$ cat src/rtl/fp_mac_seq_pkg.sv
`default_nettype none
// ============================================================================
//  Module      : fp_mac_seq_pkg
//  Description : Shared FP16 definitions for the fp_mac sequencer and its
//                neighbours: word width, canonical zero and a NaN test that
//                works on the exponent/mantissa fields.
//  Revision    : 1.0  initial release
// ============================================================================
package fp_mac_seq_pkg;

    localparam int          FP16_WIDTH    = 16;
    localparam logic [15:0] FP16_POS_ZERO = 16'h0000;

    // A NaN has an all-ones exponent and a non-zero mantissa.
    function automatic logic fp16_is_nan(input logic [FP16_WIDTH-1:0] v);
        return (v[14:10] == 5'h1F) && (v[9:0] != 10'h000);
    endfunction

endpackage : fp_mac_seq_pkg
`default_nettype wire

$ cat src/rtl/fp_mac_seq.sv
`default_nettype none
// ============================================================================
//  Module      : fp_mac_seq
//  Description : Dot-product sequencer driving one fp_mac. Takes a command
//                (length, initial accumulator), streams FP16 (a,b) pairs into
//                the MAC one at a time with the running accumulator as the
//                addend, writes each MAC result back and returns the final sum.
//                Optional macro FP_MAC_SEQ_NAN_FLAG_EN adds a sticky res_nan
//                output flagging any NaN produced during the command.
//  Revision    : 1.0  initial release
// ============================================================================
module fp_mac_seq
    import fp_mac_seq_pkg::*;
#(
    parameter int LEN_W = 8
) (
    input  logic                  clk,
    input  logic                  rst_n,
    // command
    input  logic                  cmd_valid,
    output logic                  cmd_ready,
    input  logic [LEN_W-1:0]      cmd_len,
    input  logic [FP16_WIDTH-1:0] cmd_init,
    // operand stream
    input  logic                  in_valid,
    output logic                  in_ready,
    input  logic [FP16_WIDTH-1:0] in_a,
    input  logic [FP16_WIDTH-1:0] in_b,
    // result
    output logic                  res_valid,
    input  logic                  res_ready,
    output logic [FP16_WIDTH-1:0] res_data,
    output logic                  res_err,
`ifdef FP_MAC_SEQ_NAN_FLAG_EN
    output logic                  res_nan,
`endif
    // fp_mac initiator interface
    output logic [FP16_WIDTH-1:0] mac_opA,
    output logic [FP16_WIDTH-1:0] mac_opB,
    output logic [FP16_WIDTH-1:0] mac_opADD,
    output logic                  mac_enA,
    output logic                  mac_enB,
    output logic                  mac_enADD,
    output logic                  mac_en_Mul_A,
    output logic                  mac_en_Mul_B,
    output logic                  mac_en_Add_A,
    output logic                  mac_en_Add_B,
    input  logic [FP16_WIDTH-1:0] mac_out_i,
    input  logic                  mac_val_i
);

    typedef enum logic [2:0] {
        S_IDLE  = 3'd0,
        S_FETCH = 3'd1,
        S_EXEC  = 3'd2,
        S_WB    = 3'd3,
        S_DONE  = 3'd4
    } state_t;

    state_t                r_state;
    logic [FP16_WIDTH-1:0] r_acc;
    logic [LEN_W-1:0]      r_cnt;
    logic [LEN_W-1:0]      r_len;
    logic                  r_err;
    logic                  r_pipe_en;

    logic w_fetch;
    logic w_in_hs;
    logic w_last;

    assign w_fetch = (r_state == S_FETCH);
    assign w_in_hs = w_fetch && in_valid;
    // r_len is never zero here: zero-length commands bypass FETCH/EXEC/WB.
    assign w_last  = (r_cnt == (r_len - 1'b1));

    // Sequencer FSM: command accept, per-pair issue/execute/writeback, result hold.
    always_ff @(posedge clk) begin
        if (!rst_n) begin
            r_state   <= S_IDLE;
            r_acc     <= FP16_POS_ZERO;
            r_cnt     <= '0;
            r_len     <= '0;
            r_err     <= 1'b0;
            r_pipe_en <= 1'b0;
        end else begin
            case (r_state)
                S_IDLE: begin
                    if (cmd_valid) begin
                        r_len   <= cmd_len;
                        r_acc   <= cmd_init;
                        r_cnt   <= '0;
                        r_err   <= 1'b0;
                        r_state <= (cmd_len == '0) ? S_DONE : S_FETCH;
                    end
                end
                S_FETCH: begin
                    // Operands are captured by the MAC on this same edge;
                    // the pipeline enables follow for exactly one cycle.
                    if (in_valid) begin
                        r_pipe_en <= 1'b1;
                        r_state   <= S_EXEC;
                    end
                end
                S_EXEC: begin
                    r_pipe_en <= 1'b0;
                    r_state   <= S_WB;
                end
                S_WB: begin
                    // A missing MAC valid keeps the old accumulator and
                    // flags the command as broken.
                    if (mac_val_i) begin
                        r_acc <= mac_out_i;
                    end else begin
                        r_err <= 1'b1;
                    end
                    r_cnt   <= r_cnt + 1'b1;
                    r_state <= w_last ? S_DONE : S_FETCH;
                end
                S_DONE: begin
                    if (res_ready) begin
                        r_state <= S_IDLE;
                    end
                end
                default: begin
                    r_state <= S_IDLE;
                end
            endcase
        end
    end

`ifdef FP_MAC_SEQ_NAN_FLAG_EN
    logic r_nan;

    // Sticky NaN flag: cleared on command accept, set by any NaN written back.
    always_ff @(posedge clk) begin
        if (!rst_n) begin
            r_nan <= 1'b0;
        end else if (r_state == S_IDLE && cmd_valid) begin
            r_nan <= 1'b0;
        end else if (r_state == S_WB && fp16_is_nan(mac_out_i)) begin
            r_nan <= 1'b1;
        end
    end

    assign res_nan = r_nan;
`else
    // NaN tracking not built; no flag state exists.
`endif

    // Handshake outputs decoded from the state register.
    assign cmd_ready = (r_state == S_IDLE);
    assign in_ready  = w_fetch;
    assign res_valid = (r_state == S_DONE);
    assign res_data  = r_acc;
    assign res_err   = r_err;

    // Operand capture happens in the handshake cycle itself, so the MAC sees
    // the pair on the same edge the stream accepts it.
    assign mac_opA   = w_fetch ? in_a  : FP16_POS_ZERO;
    assign mac_opB   = w_fetch ? in_b  : FP16_POS_ZERO;
    assign mac_opADD = w_fetch ? r_acc : FP16_POS_ZERO;
    assign mac_enA   = w_in_hs;
    assign mac_enB   = w_in_hs;
    assign mac_enADD = w_in_hs;

    assign mac_en_Mul_A = r_pipe_en;
    assign mac_en_Mul_B = r_pipe_en;
    assign mac_en_Add_A = r_pipe_en;
    assign mac_en_Add_B = r_pipe_en;

endmodule : fp_mac_seq
`default_nettype wire

$ cat config.mk
export PLATFORM = asap7
export DESIGN_NAME = fp_mac_seq
export DESIGN_NICKNAME = d
export VERILOG_FILES = /design/src/rtl/fp_mac_seq_pkg.sv /design/src/rtl/fp_mac_seq.sv
export SDC_FILE = /design/constraint.sdc
export NUM_CORES = 1
export LEC_CHECK = 0
export BUFFER_PORTS_ARGS = -buffer_cell BUFx2_ASAP7_75t_R
export CAP_MARGIN = 10
export CORE_ASPECT_RATIO = 1.75
export CORE_UTILIZATION = 48
export CORNER = WC
export DETAILED_ROUTE_END_ITERATION = 8
export PLACE_DENSITY = 0.79
export SYNTH_ARGS = -nofsm -noshare
export SYNTH_HDL_FRONTEND = slang
export SYNTH_SLANG_ARGS = --single-unit
$ cat constraint.sdc
# times in ps, capacitances in fF
create_clock -name clk -period 440 [get_ports clk]
set_clock_uncertainty 5 [all_clocks]
set_input_delay 44 -clock clk [delete_from_list [all_inputs] [get_ports clk]]
set_output_delay 44 -clock clk [all_outputs]
set_load 3 [all_outputs]
Word-level counts from Yosys, hierarchy flattened
Cells that the tools add are included.

cells by class
  reduce and logical (&&, ||, !) cells = 11
  add/sub/neg operators = 2
  muxes and demuxes = 19
  equality and inequality tests = 10

operator list
  cell                                                                      number
  16-bit 2-to-1 mux                                                         5
  16-bit case mux with 2 select lines                                       1
  8-bit case mux with 2 select lines                                        1
  3-bit 2-to-1 mux                                                          5
  3-bit case mux with 5 select lines                                        1
  3-bit AND reduction                                                       3
  8-bit by 1-bit adder with 8-bit output (second input constant)            1
  8-bit == test                                                             1
  8-bit logical NOT                                                         1
  8-bit 2-to-1 mux                                                          1
  2-bit inequality test (second input constant)                             4
  8-bit by 1-bit subtractor with 8-bit output (second input constant)       1
  3-bit by 2-bit == test with 1-bit output (second input constant)          2
  2-bit AND reduction                                                       3
  1-bit case mux with 2 select lines                                        2
  2-bit nonzero test                                                        2
  3-bit by 1-bit == test with 1-bit output (second input constant)          1
  3-bit == test (second input constant)                                     1
  3-bit logical NOT                                                         1
  1-bit 2-to-1 mux                                                          3
  2-bit by 1-bit inequality test with 1-bit output (second input constant)  1
  1-bit logical AND                                                         1

word-level totals
  flip-flop bits (word level) = 37
  input port bits = 78
  word-level logic and storage cells = 48
  output and inout port bits = 75

Longest topological paths before layout
Gate-level depths: netlist (run 1).

  depth in word-level cells = 4
  gate-level depth with buffers = 9

Worst setup path after synthesis (run 1)
OpenSTA, ideal clock, no wires.

  kind = register to register
  start = register r_state[0]
  end = register r_acc[10], in the netlist res_data[10]
  slack = 33.6 ps
  data required time = 407.7 ps
  arrival = 374.1 ps
  stages on the path, launching flop included = 10
  setup time = 27.3 ps
  buffers on the path = 4
  clock period less this slack = 406.4 ps
  path through = DFFHQNx1 -> BUFx6f -> INVx1 -> AND3x1 -> BUFx3 -> BUFx3 -> AND2x2 -> AO21x1 -> OA211x2 -> BUFx3

between the ends
  word-level cells in the longest chain between the ends = 3

RTL lines
  what                                                                           line               text
  start: declaration                                                             fp_mac_seq.sv:60   state_t r_state;
  start signal: assignment                                                       fp_mac_seq.sv:93   r_state <= (cmd_len == '0) ? S_DONE : S_FETCH;
  start signal: assignment                                                       fp_mac_seq.sv:117  r_state <= w_last ? S_DONE : S_FETCH;
  3-bit by 2-bit == test with 1-bit output or 3-bit logical NOT (tied branches)  fp_mac_seq.sv:86   case (r_state)
  2-bit inequality test (no source line) or 2-bit nonzero test (tied branches)   -
  3-bit AND reduction (no source line)                                           -
  end signal: assignment                                                         fp_mac_seq.sv:90   r_acc <= cmd_init;
  end signal: assignment                                                         fp_mac_seq.sv:112  r_acc <= mac_out_i;
  end: declaration                                                               fp_mac_seq.sv:61   logic [FP16_WIDTH-1:0] r_acc;

Several ways; a longest one is shown, not always the timed one.
A chain may end at the register's enable or synchronous reset.

Worst setup path in the final report (run 1)
  start = register r_state[1]
  end = output port mac_opA[5]

between the ends
  word-level cells in the longest chain between the ends = 2

RTL lines
  what                                      line               text
  3-bit by 1-bit == test with 1-bit output  fp_mac_seq.sv:71   assign w_fetch = (r_state == S_FETCH);
  16-bit 2-to-1 mux                         fp_mac_seq.sv:159  assign mac_opA = w_fetch ? in_a : FP16_POS_ZERO;
  end: declaration                          fp_mac_seq.sv:38   output logic [FP16_WIDTH-1:0] mac_opA,

Every way passes these cells.

==> key figures, run 1 <==
Logic synthesis
  • Post-Syn Instances: 346
  • Sequential share of the synthesized area: 27.6%
  • Synth top area share: 27.6%
  • Cell Area, Synth: 39.0 um2
  • Synth area leader: DFFHQNx1
  • Syn_nets: 424
  • Ys Warns: 1
  • Area contributors post-synth: DFFHQNx1, AND2x2, OA211x2, BUFx2, AO21x1
  • Mean Syn Cell Area: 0.113 um2
  • FF+latch count, synth: 37
  • Yosys cell types: 30

Global routing
  • Gr usage total: 9.35%
  • Pin count of the biggest net entering global routing: 27
  • Grt peak-use layer: M3
  • GR Util M3: 20.5%
  • M4 Track Usage GR: 3.01%
  • Vias in the first global route: 3,342
  • M2 Use GR: 16.2%
  • First-pass GRT wire length: 1480 um
  • Grt ovf: 0

Setup path
  • Critical Path Fanout Max: 25
  • Setup CP Type: reg2out
  • Crit path arrival time: 381 ps
  • FF-to-FF Start: r_state[2]$_SDFFE_PN0P_
  • Worst path cell trace: BUFx3, NAND2x2, NOR2x2, BUFx12f, AND2x2, BUFx2
  • Startpoint types: flop
  • Worst path bufs/invs: 3
  • Critical Path Max Stage Delay: 88 ps
  • Slowest stage cell, crit path: DFFHQNx1
  • Top cell family by delay on the critical path: buffers and inverters
  • Crit. Startpoint: r_state[1]$_SDFFE_PN0P_
  • Crit. End Element: primary output
  • CP required: 391 ps

Final layout
  • Inserted Diodes: 0
  • Commonest cells after routing, fill and taps aside: BUFx2, AND2x2, DFFHQNx1, INVx1, OA211x2
  • Area occupied by multi-input gates: 22.1 um2
  • Fillcell total: 466
  • Non-Filler Instances: 559
  • Final Instance Area: 51.5 um2
  • FF+latch area: 10.8 um2
  • Area growth from synthesis to layout: 31.9%
  • Nets: 550
  • Most common cell after layout, fill and taps aside: BUFx2
  • Fraction of layout cells with a size suffix above 1: 65.5%

Place
  • Cell Count Post-Placement: 544
  • Cell Area, Placed: 49.3 um2
  • Post-detail-place hpwl: 790 um
  • Pre-CTS setup slack: 36.6 ps
  • GPL Wtd Cong: 0.564
  • PortBufs: 152

STA
  • Tmin final: 430 ps
  • Final max-slew violation count: 0
  • Min Hold Slack: 5.50 ps
  • Max_slew headroom: 66.0%
  • Setup violators final: 0
  • Final period util: 97.8%
  • Peak Freq: 2.32 GHz
  • Final count of hold timing violations: 0
  • Final setup margin: 9.52 ps
  • Worst-Margin Slew: 109 ps

Die
  • Chip Height: 13.9 um
  • Die width: 8.82 um
  • Core Area: 78.4 um2
  • DIE AREA: 123 um2
  • Initial Utilization: 49.8%
  • Row count: 43
  • Top Ports: 153

Clock network
  • CTS H-tree depth: 2
  • Clock Sinks: 37
  • CTS root buf: BUFx4
  • CTS tree: built
  • Clk Latency, worst-skew pair: 81 ps
  • Cts bufs inserted: 5
  • Clock buffer depth: 2
  • Clk slew on worst S/H paths: 37 ps

Worst hold path
  • Worst min-delay path class: in2reg
  • Hold Crit Start: cmd_len[1]

Route
  • WL per Instance: 1.74 um
  • DR vias/cell: 5.95
  • Remaining antenna violation count after routing: 0
  • Total number of vias: 3,324
  • Length of the first detailed-routing pass in iterations: 4
  • DRT Wirelength: 971 um
  • Iter 0 DRT Violations: 35
  • DRC: 0

Power and ir drop
  • Leak: 743 nW
  • Power per cell area: 9870 nW/um2
  • Max IR drop VDD: 0.00272 V

Job
  • Max-Cap Viols: 0

Outcome
  • Status: complete, no violations
==> report_power, final <==
part | internal [mW] | leakage, nW | switching (mW) | total [mW]
clock | 0.0358 | 21.0 | 0.0289 | 0.0647
combinational | 0.154 | 622 | 0.158 | 0.313
sequential | 0.114 | 100 | 0.0160 | 0.130
==> worst paths after layout <==
path,endpoint,slack (ps),cells after the start
hold reg to reg,res_err$_SDFFE_PN0P_,95,3
hold / removal,r_len[1]$_SDFFE_PN0P_,5,2
setup reg to reg,res_data[9]$_SDFFE_PN0P_,23,7
setup / recovery,mac_opA[5],10,6
==> flip-flops by register name, indices dropped and copies added (netlist names) <==
| register | cells |
|---|---|
| res_data | 16 |
| r_cnt | 8 |
| r_len | 8 |
| r_state | 3 |
| mac_en_Add_A | 1 |
| res_err | 1 |
==> what timing repair did <==
action / 4_1_cts / 5_1_grt
gates resized for setup: 11 / 3
hold endpoints to repair: 0 / 1
cloned: 2 / 0
hold buffers: 0 / 1
setup buffers: 3 / 1
endpoints found under the setup margin: 52 / 51
pin swaps: 1 / 1
==> per-layer routing <==
metal / wire length [um] / vias to the layer above
M1: - / 1359
M3: 497 / 224
M2: 287 / 1647
M4: 92 / 94
M5: 94 / 0
M6: 0 / 0
M7: 0 / -
==> worst register-to-register path: stages, from the launching register on <==
cell and delay (ps):
DFFHQNx1 103, BUFx2 48, AND3x1 53, NAND2x2 27, OA21x2 52, BUFx6f 49
NAND2x1 22, OA211x2 41
==> stage by stage <==
step                      power, mW  TNS (ps)  utilization (%)
after global routing          0.524   -0.0913             65.7
after detailed placement      0.429         0             62.9
after CTS                     0.506         0             65.4
after global placement        0.425         0             62.9
after floorplan               0.384         0                -
final                         0.508         0             65.7
==> cell usage after synthesis <==
master    number
AND2x2        69
AO33x2         1
INVx1         35
AO21x1        27
BUFx6f         6
NOR3x1         1
BUFx2         33
OA211x2       30
AND5x1         1
XNOR2x2       10
OR3x1          5
OAI22x1        1
DFFHQNx1      37
OAI21x1        4
AOI21x1        2
AND3x1        12
NAND3x1        1
OA21x2        11
OR5x1          2
OR2x2          1
NOR2x1         5
OR4x1          5
BUFx3         16
AOI22x1        1
OA31x2         1
AO211x2        1
XOR2x2         1
NAND2x2        1
NAND2x1       23
AND4x1         3
==> kinds of logic (layout without fill, tap and decap cells) <==
kind of cell,after synthesis,in the layout,share of synthesized area (%)
xor gates and xnor gates,11,11,4.52
buffers and inverters,90,217,15.9
DFF,37,37,27.6
AOI/OAI and AO/OA,79,79,22.0
and+or+nand+nor,129,129,30.0
==> cell type report <==
class,count,share of cell area [%]
Tap cell,86,4.87
Multi-Input combinational cell,219,43.0
Inverter,35,2.97
Clock inverter,2,0.340
Timing Repair Buffer,174,26.0
Clock buffer,6,1.84
Sequential cell,37,21.0
(Power assumes the default switching activity.)
==> run 2: changes to the inputs <==
- CORE_ASPECT_RATIO: 1.75 -> 1.1
- CTS_CLUSTER_DIAMETER: unset -> 20
==> run 2 against run 1 <==
- maximum frequency up 1.3%
- worst hold slack better by 0.42 ps
- utilization down 1.3 points
- register-to-register slack worse by 7 ps
- clock power down 25%
- sequential power about the same
- routed wire length down 5.7%
- combinational power down 5%
- power down 6.6%
- count of clock-buffer cells in the layout up 2
- design area down 2.0%
- largest cell class unchanged
- highest routed layer unchanged
==> key figures, run 2 (synthesis gave the netlist of run 1 again) <==
Worst hold path
  • Hold Crit Start: rst_n
  • Worst min-delay path class: in2reg
  • End of the worst hold path: r_state[1]$_SDFFE_PN0P_
  • Worst hold path depth: 2 (unchanged)

Setup path
  • Reg-to-Reg End: r_cnt[7]$_SDFFE_PN0P_
  • Setup CP Type: reg2reg
  • Crit path arrival time: 498 ps (+117 ps)
  • Reg2reg path depth: 7 (unchanged)
  • Startpoint types: flop
  • Slowest stage cell, crit path: DFFHQNx1
  • CP required: 513 ps (+122 ps)
  • Top cell family by delay on the critical path: buffers and inverters
  • FF-to-FF Start: r_state[2]$_SDFFE_PN0P_
  • R2R Setup Slk: 15 ps (-7 ps)
  • Crit. End Element: flop
  • Worst path bufs/invs: 3 (unchanged)
  • Critical Path Fanout Max: 21 (-16%)
  • Worst path cell trace: BUFx2, INVx1, OR3x1, BUFx3, AND2x2, AO21x1, AO33x2
  • Instance count on the critical path: 7 (+1)
  • Critical Path Max Stage Delay: 93 ps (+5 ps)

Route
  • Iter 0 DRT Violations: 32 (-8.6%)
  • DRT Wirelength: 916 um (-5.7%)
  • DRC: 0 (unchanged)
  • Total number of vias: 3,329 (+0.15%)
  • WL per Instance: 1.67 um (-3.6%)
  • Remaining antenna violation count after routing: 0 (unchanged)
  • DR vias/cell: 6.09 (+2.3%)
  • Length of the first detailed-routing pass in iterations: 4 (unchanged)

Power and ir drop
  • Comb power frac: 62.5% (+0.9 points)
  • Leak: 718 nW (-3.3%)
  • Power Internal: 0.280 mW (-7.8%)
  • Sw Share: 40.7% (+0.80 points)
  • Power per cell area: 9410 nW/um2 (-4.7%)
  • Max IR drop VDD: 0.00254 V (-6.8%)
  • Sequential fraction of design power: 27.2% (+1.6 points)
  • Power share of the clock group: 10.3% (-2.4 points)
  • Psw: 0.193 mW (-4.7%)

Die
  • Initial Utilization: 49.8% (about the same)
  • DIE AREA: 121 um2 (-1.1%)
  • Row count: 34 (-21%)
  • Core Area: 78.3 um2 (about the same)
  • Die width: 10.6 um (+20%)
  • Chip Height: 11.5 um (-18%)
  • Top Ports: 153 (unchanged)

STA
  • Setup_tns: 0 ps (unchanged)
  • Final setup margin: 15.0 ps (+5.49 ps)
  • Peak Freq: 2.35 GHz (+1.3%)
  • Max_slew headroom: 63.9% (-2.1 points)
  • Final count of hold timing violations: 0 (unchanged)
  • Unrepaired setup endpoints after global routing: no
  • Final max-slew violation count: 0 (unchanged)
  • Tmin final: 425 ps (-5.49 ps)
  • Setup violators final: 0 (unchanged)
  • Worst-Margin Slew: 115 ps (+6.71 ps)
  • Final period util: 96.6% (-1.2 points)
  • Min Hold Slack: 5.92 ps (+0.419 ps)

Clock network
  • Clk slew on worst S/H paths: 53 ps (+15 ps)
  • CTS tree: built
  • Clock Sinks: 37 (unchanged)
  • Cts bufs inserted: 5 (unchanged)
  • Clock buffer depth: 2 (unchanged)
  • CTS root buf: BUFx2
  • CTS H-tree depth: 2 (unchanged)
  • Clk Latency, worst-skew pair: 79 ps (-2 ps)

Place
  • PortBufs: 152 (unchanged)
  • Post-detail-place hpwl: 760 um (-3.8%)
  • Pre-CTS setup slack: 35.6 ps (-1.00 ps)
  • GPL Wtd Cong: 0.546 (-3.1%)
  • Cell Area, Placed: 48.7 um2 (-1.2%)

Global routing
  • Pin count of the biggest net entering global routing: 51 (+89%)
  • Vias in the first global route: 3,250 (-2.8%)
  • Gr usage total: 9.07% (-0.28 points)
  • Grt ovf: 0 (unchanged)
  • First-pass GRT wire length: 1470 um (-0.68%)

Final layout
  • Most common cell after layout, fill and taps aside: BUFx2
  • Inserted Diodes: 0 (unchanged)
  • Final Instance Area: 50.4 um2 (-2.0%)
  • Max reg flops: 16 (unchanged)
  • Area growth from synthesis to layout: 29.2%
  • Fraction of layout cells with a size suffix above 1: 65.6% (about the same)
  • Commonest cells after routing, fill and taps aside: BUFx2, AND2x2, DFFHQNx1, INVx1, OA211x2
  • Nets: 556 (+1.1%)
  • Fillcell total: 470 (+0.86%)

Outcome
  • Status: complete, no violations

Job
  • Max-Cap Viols: 0 (unchanged)
-- run 2: cell types whose count changed in the layout (fill, tap and decap cells not counted), sizes merged --
| cell | previous run | this run |
|---|---|---|
| BUF | 180 | 188 |
| INV | 37 | 35 |
-- run 2: worst reg2reg max path: stages (launching register included) --
cell      delay, ps
DFFHQNx1         93
BUFx2            43
INVx1            19
OR3x1            48
BUFx3            55
AND2x2           62
AO21x1           37
AO33x2           62
-- run 2: stage by stage --
step	instances	power, mW	utilization, %
after floorplan	346	0.384	-
after global placement	527	0.423	62.2
after detailed placement	527	0.426	62.2
after CTS	539	0.475	63.6
after global routing	547	0.493	64.4
final	547	0.474	64.4
-- run 2: timing repair --
item / in CTS / in global routing
hold endpoints to repair: 1 / 8
setup buffers: 3 / 0
setup endpoints to repair: 52 / 51
hold buffers: 1 / 8
resized for setup: 2 / 2
-- run 2: final cells by class --
type	instances	area, um2	share of cell area [%]
clock buffers	8	0.802	1.59
flip-flops and latches	37	10.8	21.4
repair buffers	180	13.3	26.4
multi-input cells	219	22.0	43.7
inverters	35	1.53	3.04
well taps	68	1.98	3.93
-- run 2: worst max-delay path by stage --
stage	startpoint	to	slack (ps)
floorplan	r_state[0]$_SDFFE_PN0P_	res_data[10]$_SDFFE_PN0P_	34
global placement	r_state[2]$_SDFFE_PN0P_	r_cnt[7]$_SDFFE_PN0P_	42
global route	r_state[1]$_SDFFE_PN0P_	mac_opADD[13]	2
CTS	r_state[2]$_SDFFE_PN0P_	mac_enA	2
detailed placement	r_state[2]$_SDFFE_PN0P_	r_cnt[7]$_SDFFE_PN0P_	36
finish	r_state[2]$_SDFFE_PN0P_	r_cnt[7]$_SDFFE_PN0P_	15
-- run 2: layer usage --
layer | GRT usage [%] | wire length (um) | share of wire (%)
M7 | 0 | 0 | 0
M6 | 0 | 0 | 0
M5 | 4.28 | 67 | 7.3
M4 | 3.90 | 127 | 14
M3 | 18.0 | 407 | 44
M2 | 18.2 | 313 | 34
-- run 2: power by group through the flow --
stage / combinational [mW] / clock, mW / sequential, mW
finish: 0.296 / 0.0488 / 0.129
global route: 0.310 / 0.0515 / 0.131
CTS: 0.296 / 0.0491 / 0.129
detailed placement: 0.290 / 0 / 0.136
global placement: 0.288 / 0 / 0.135
floorplan: 0.254 / 0 / 0.131
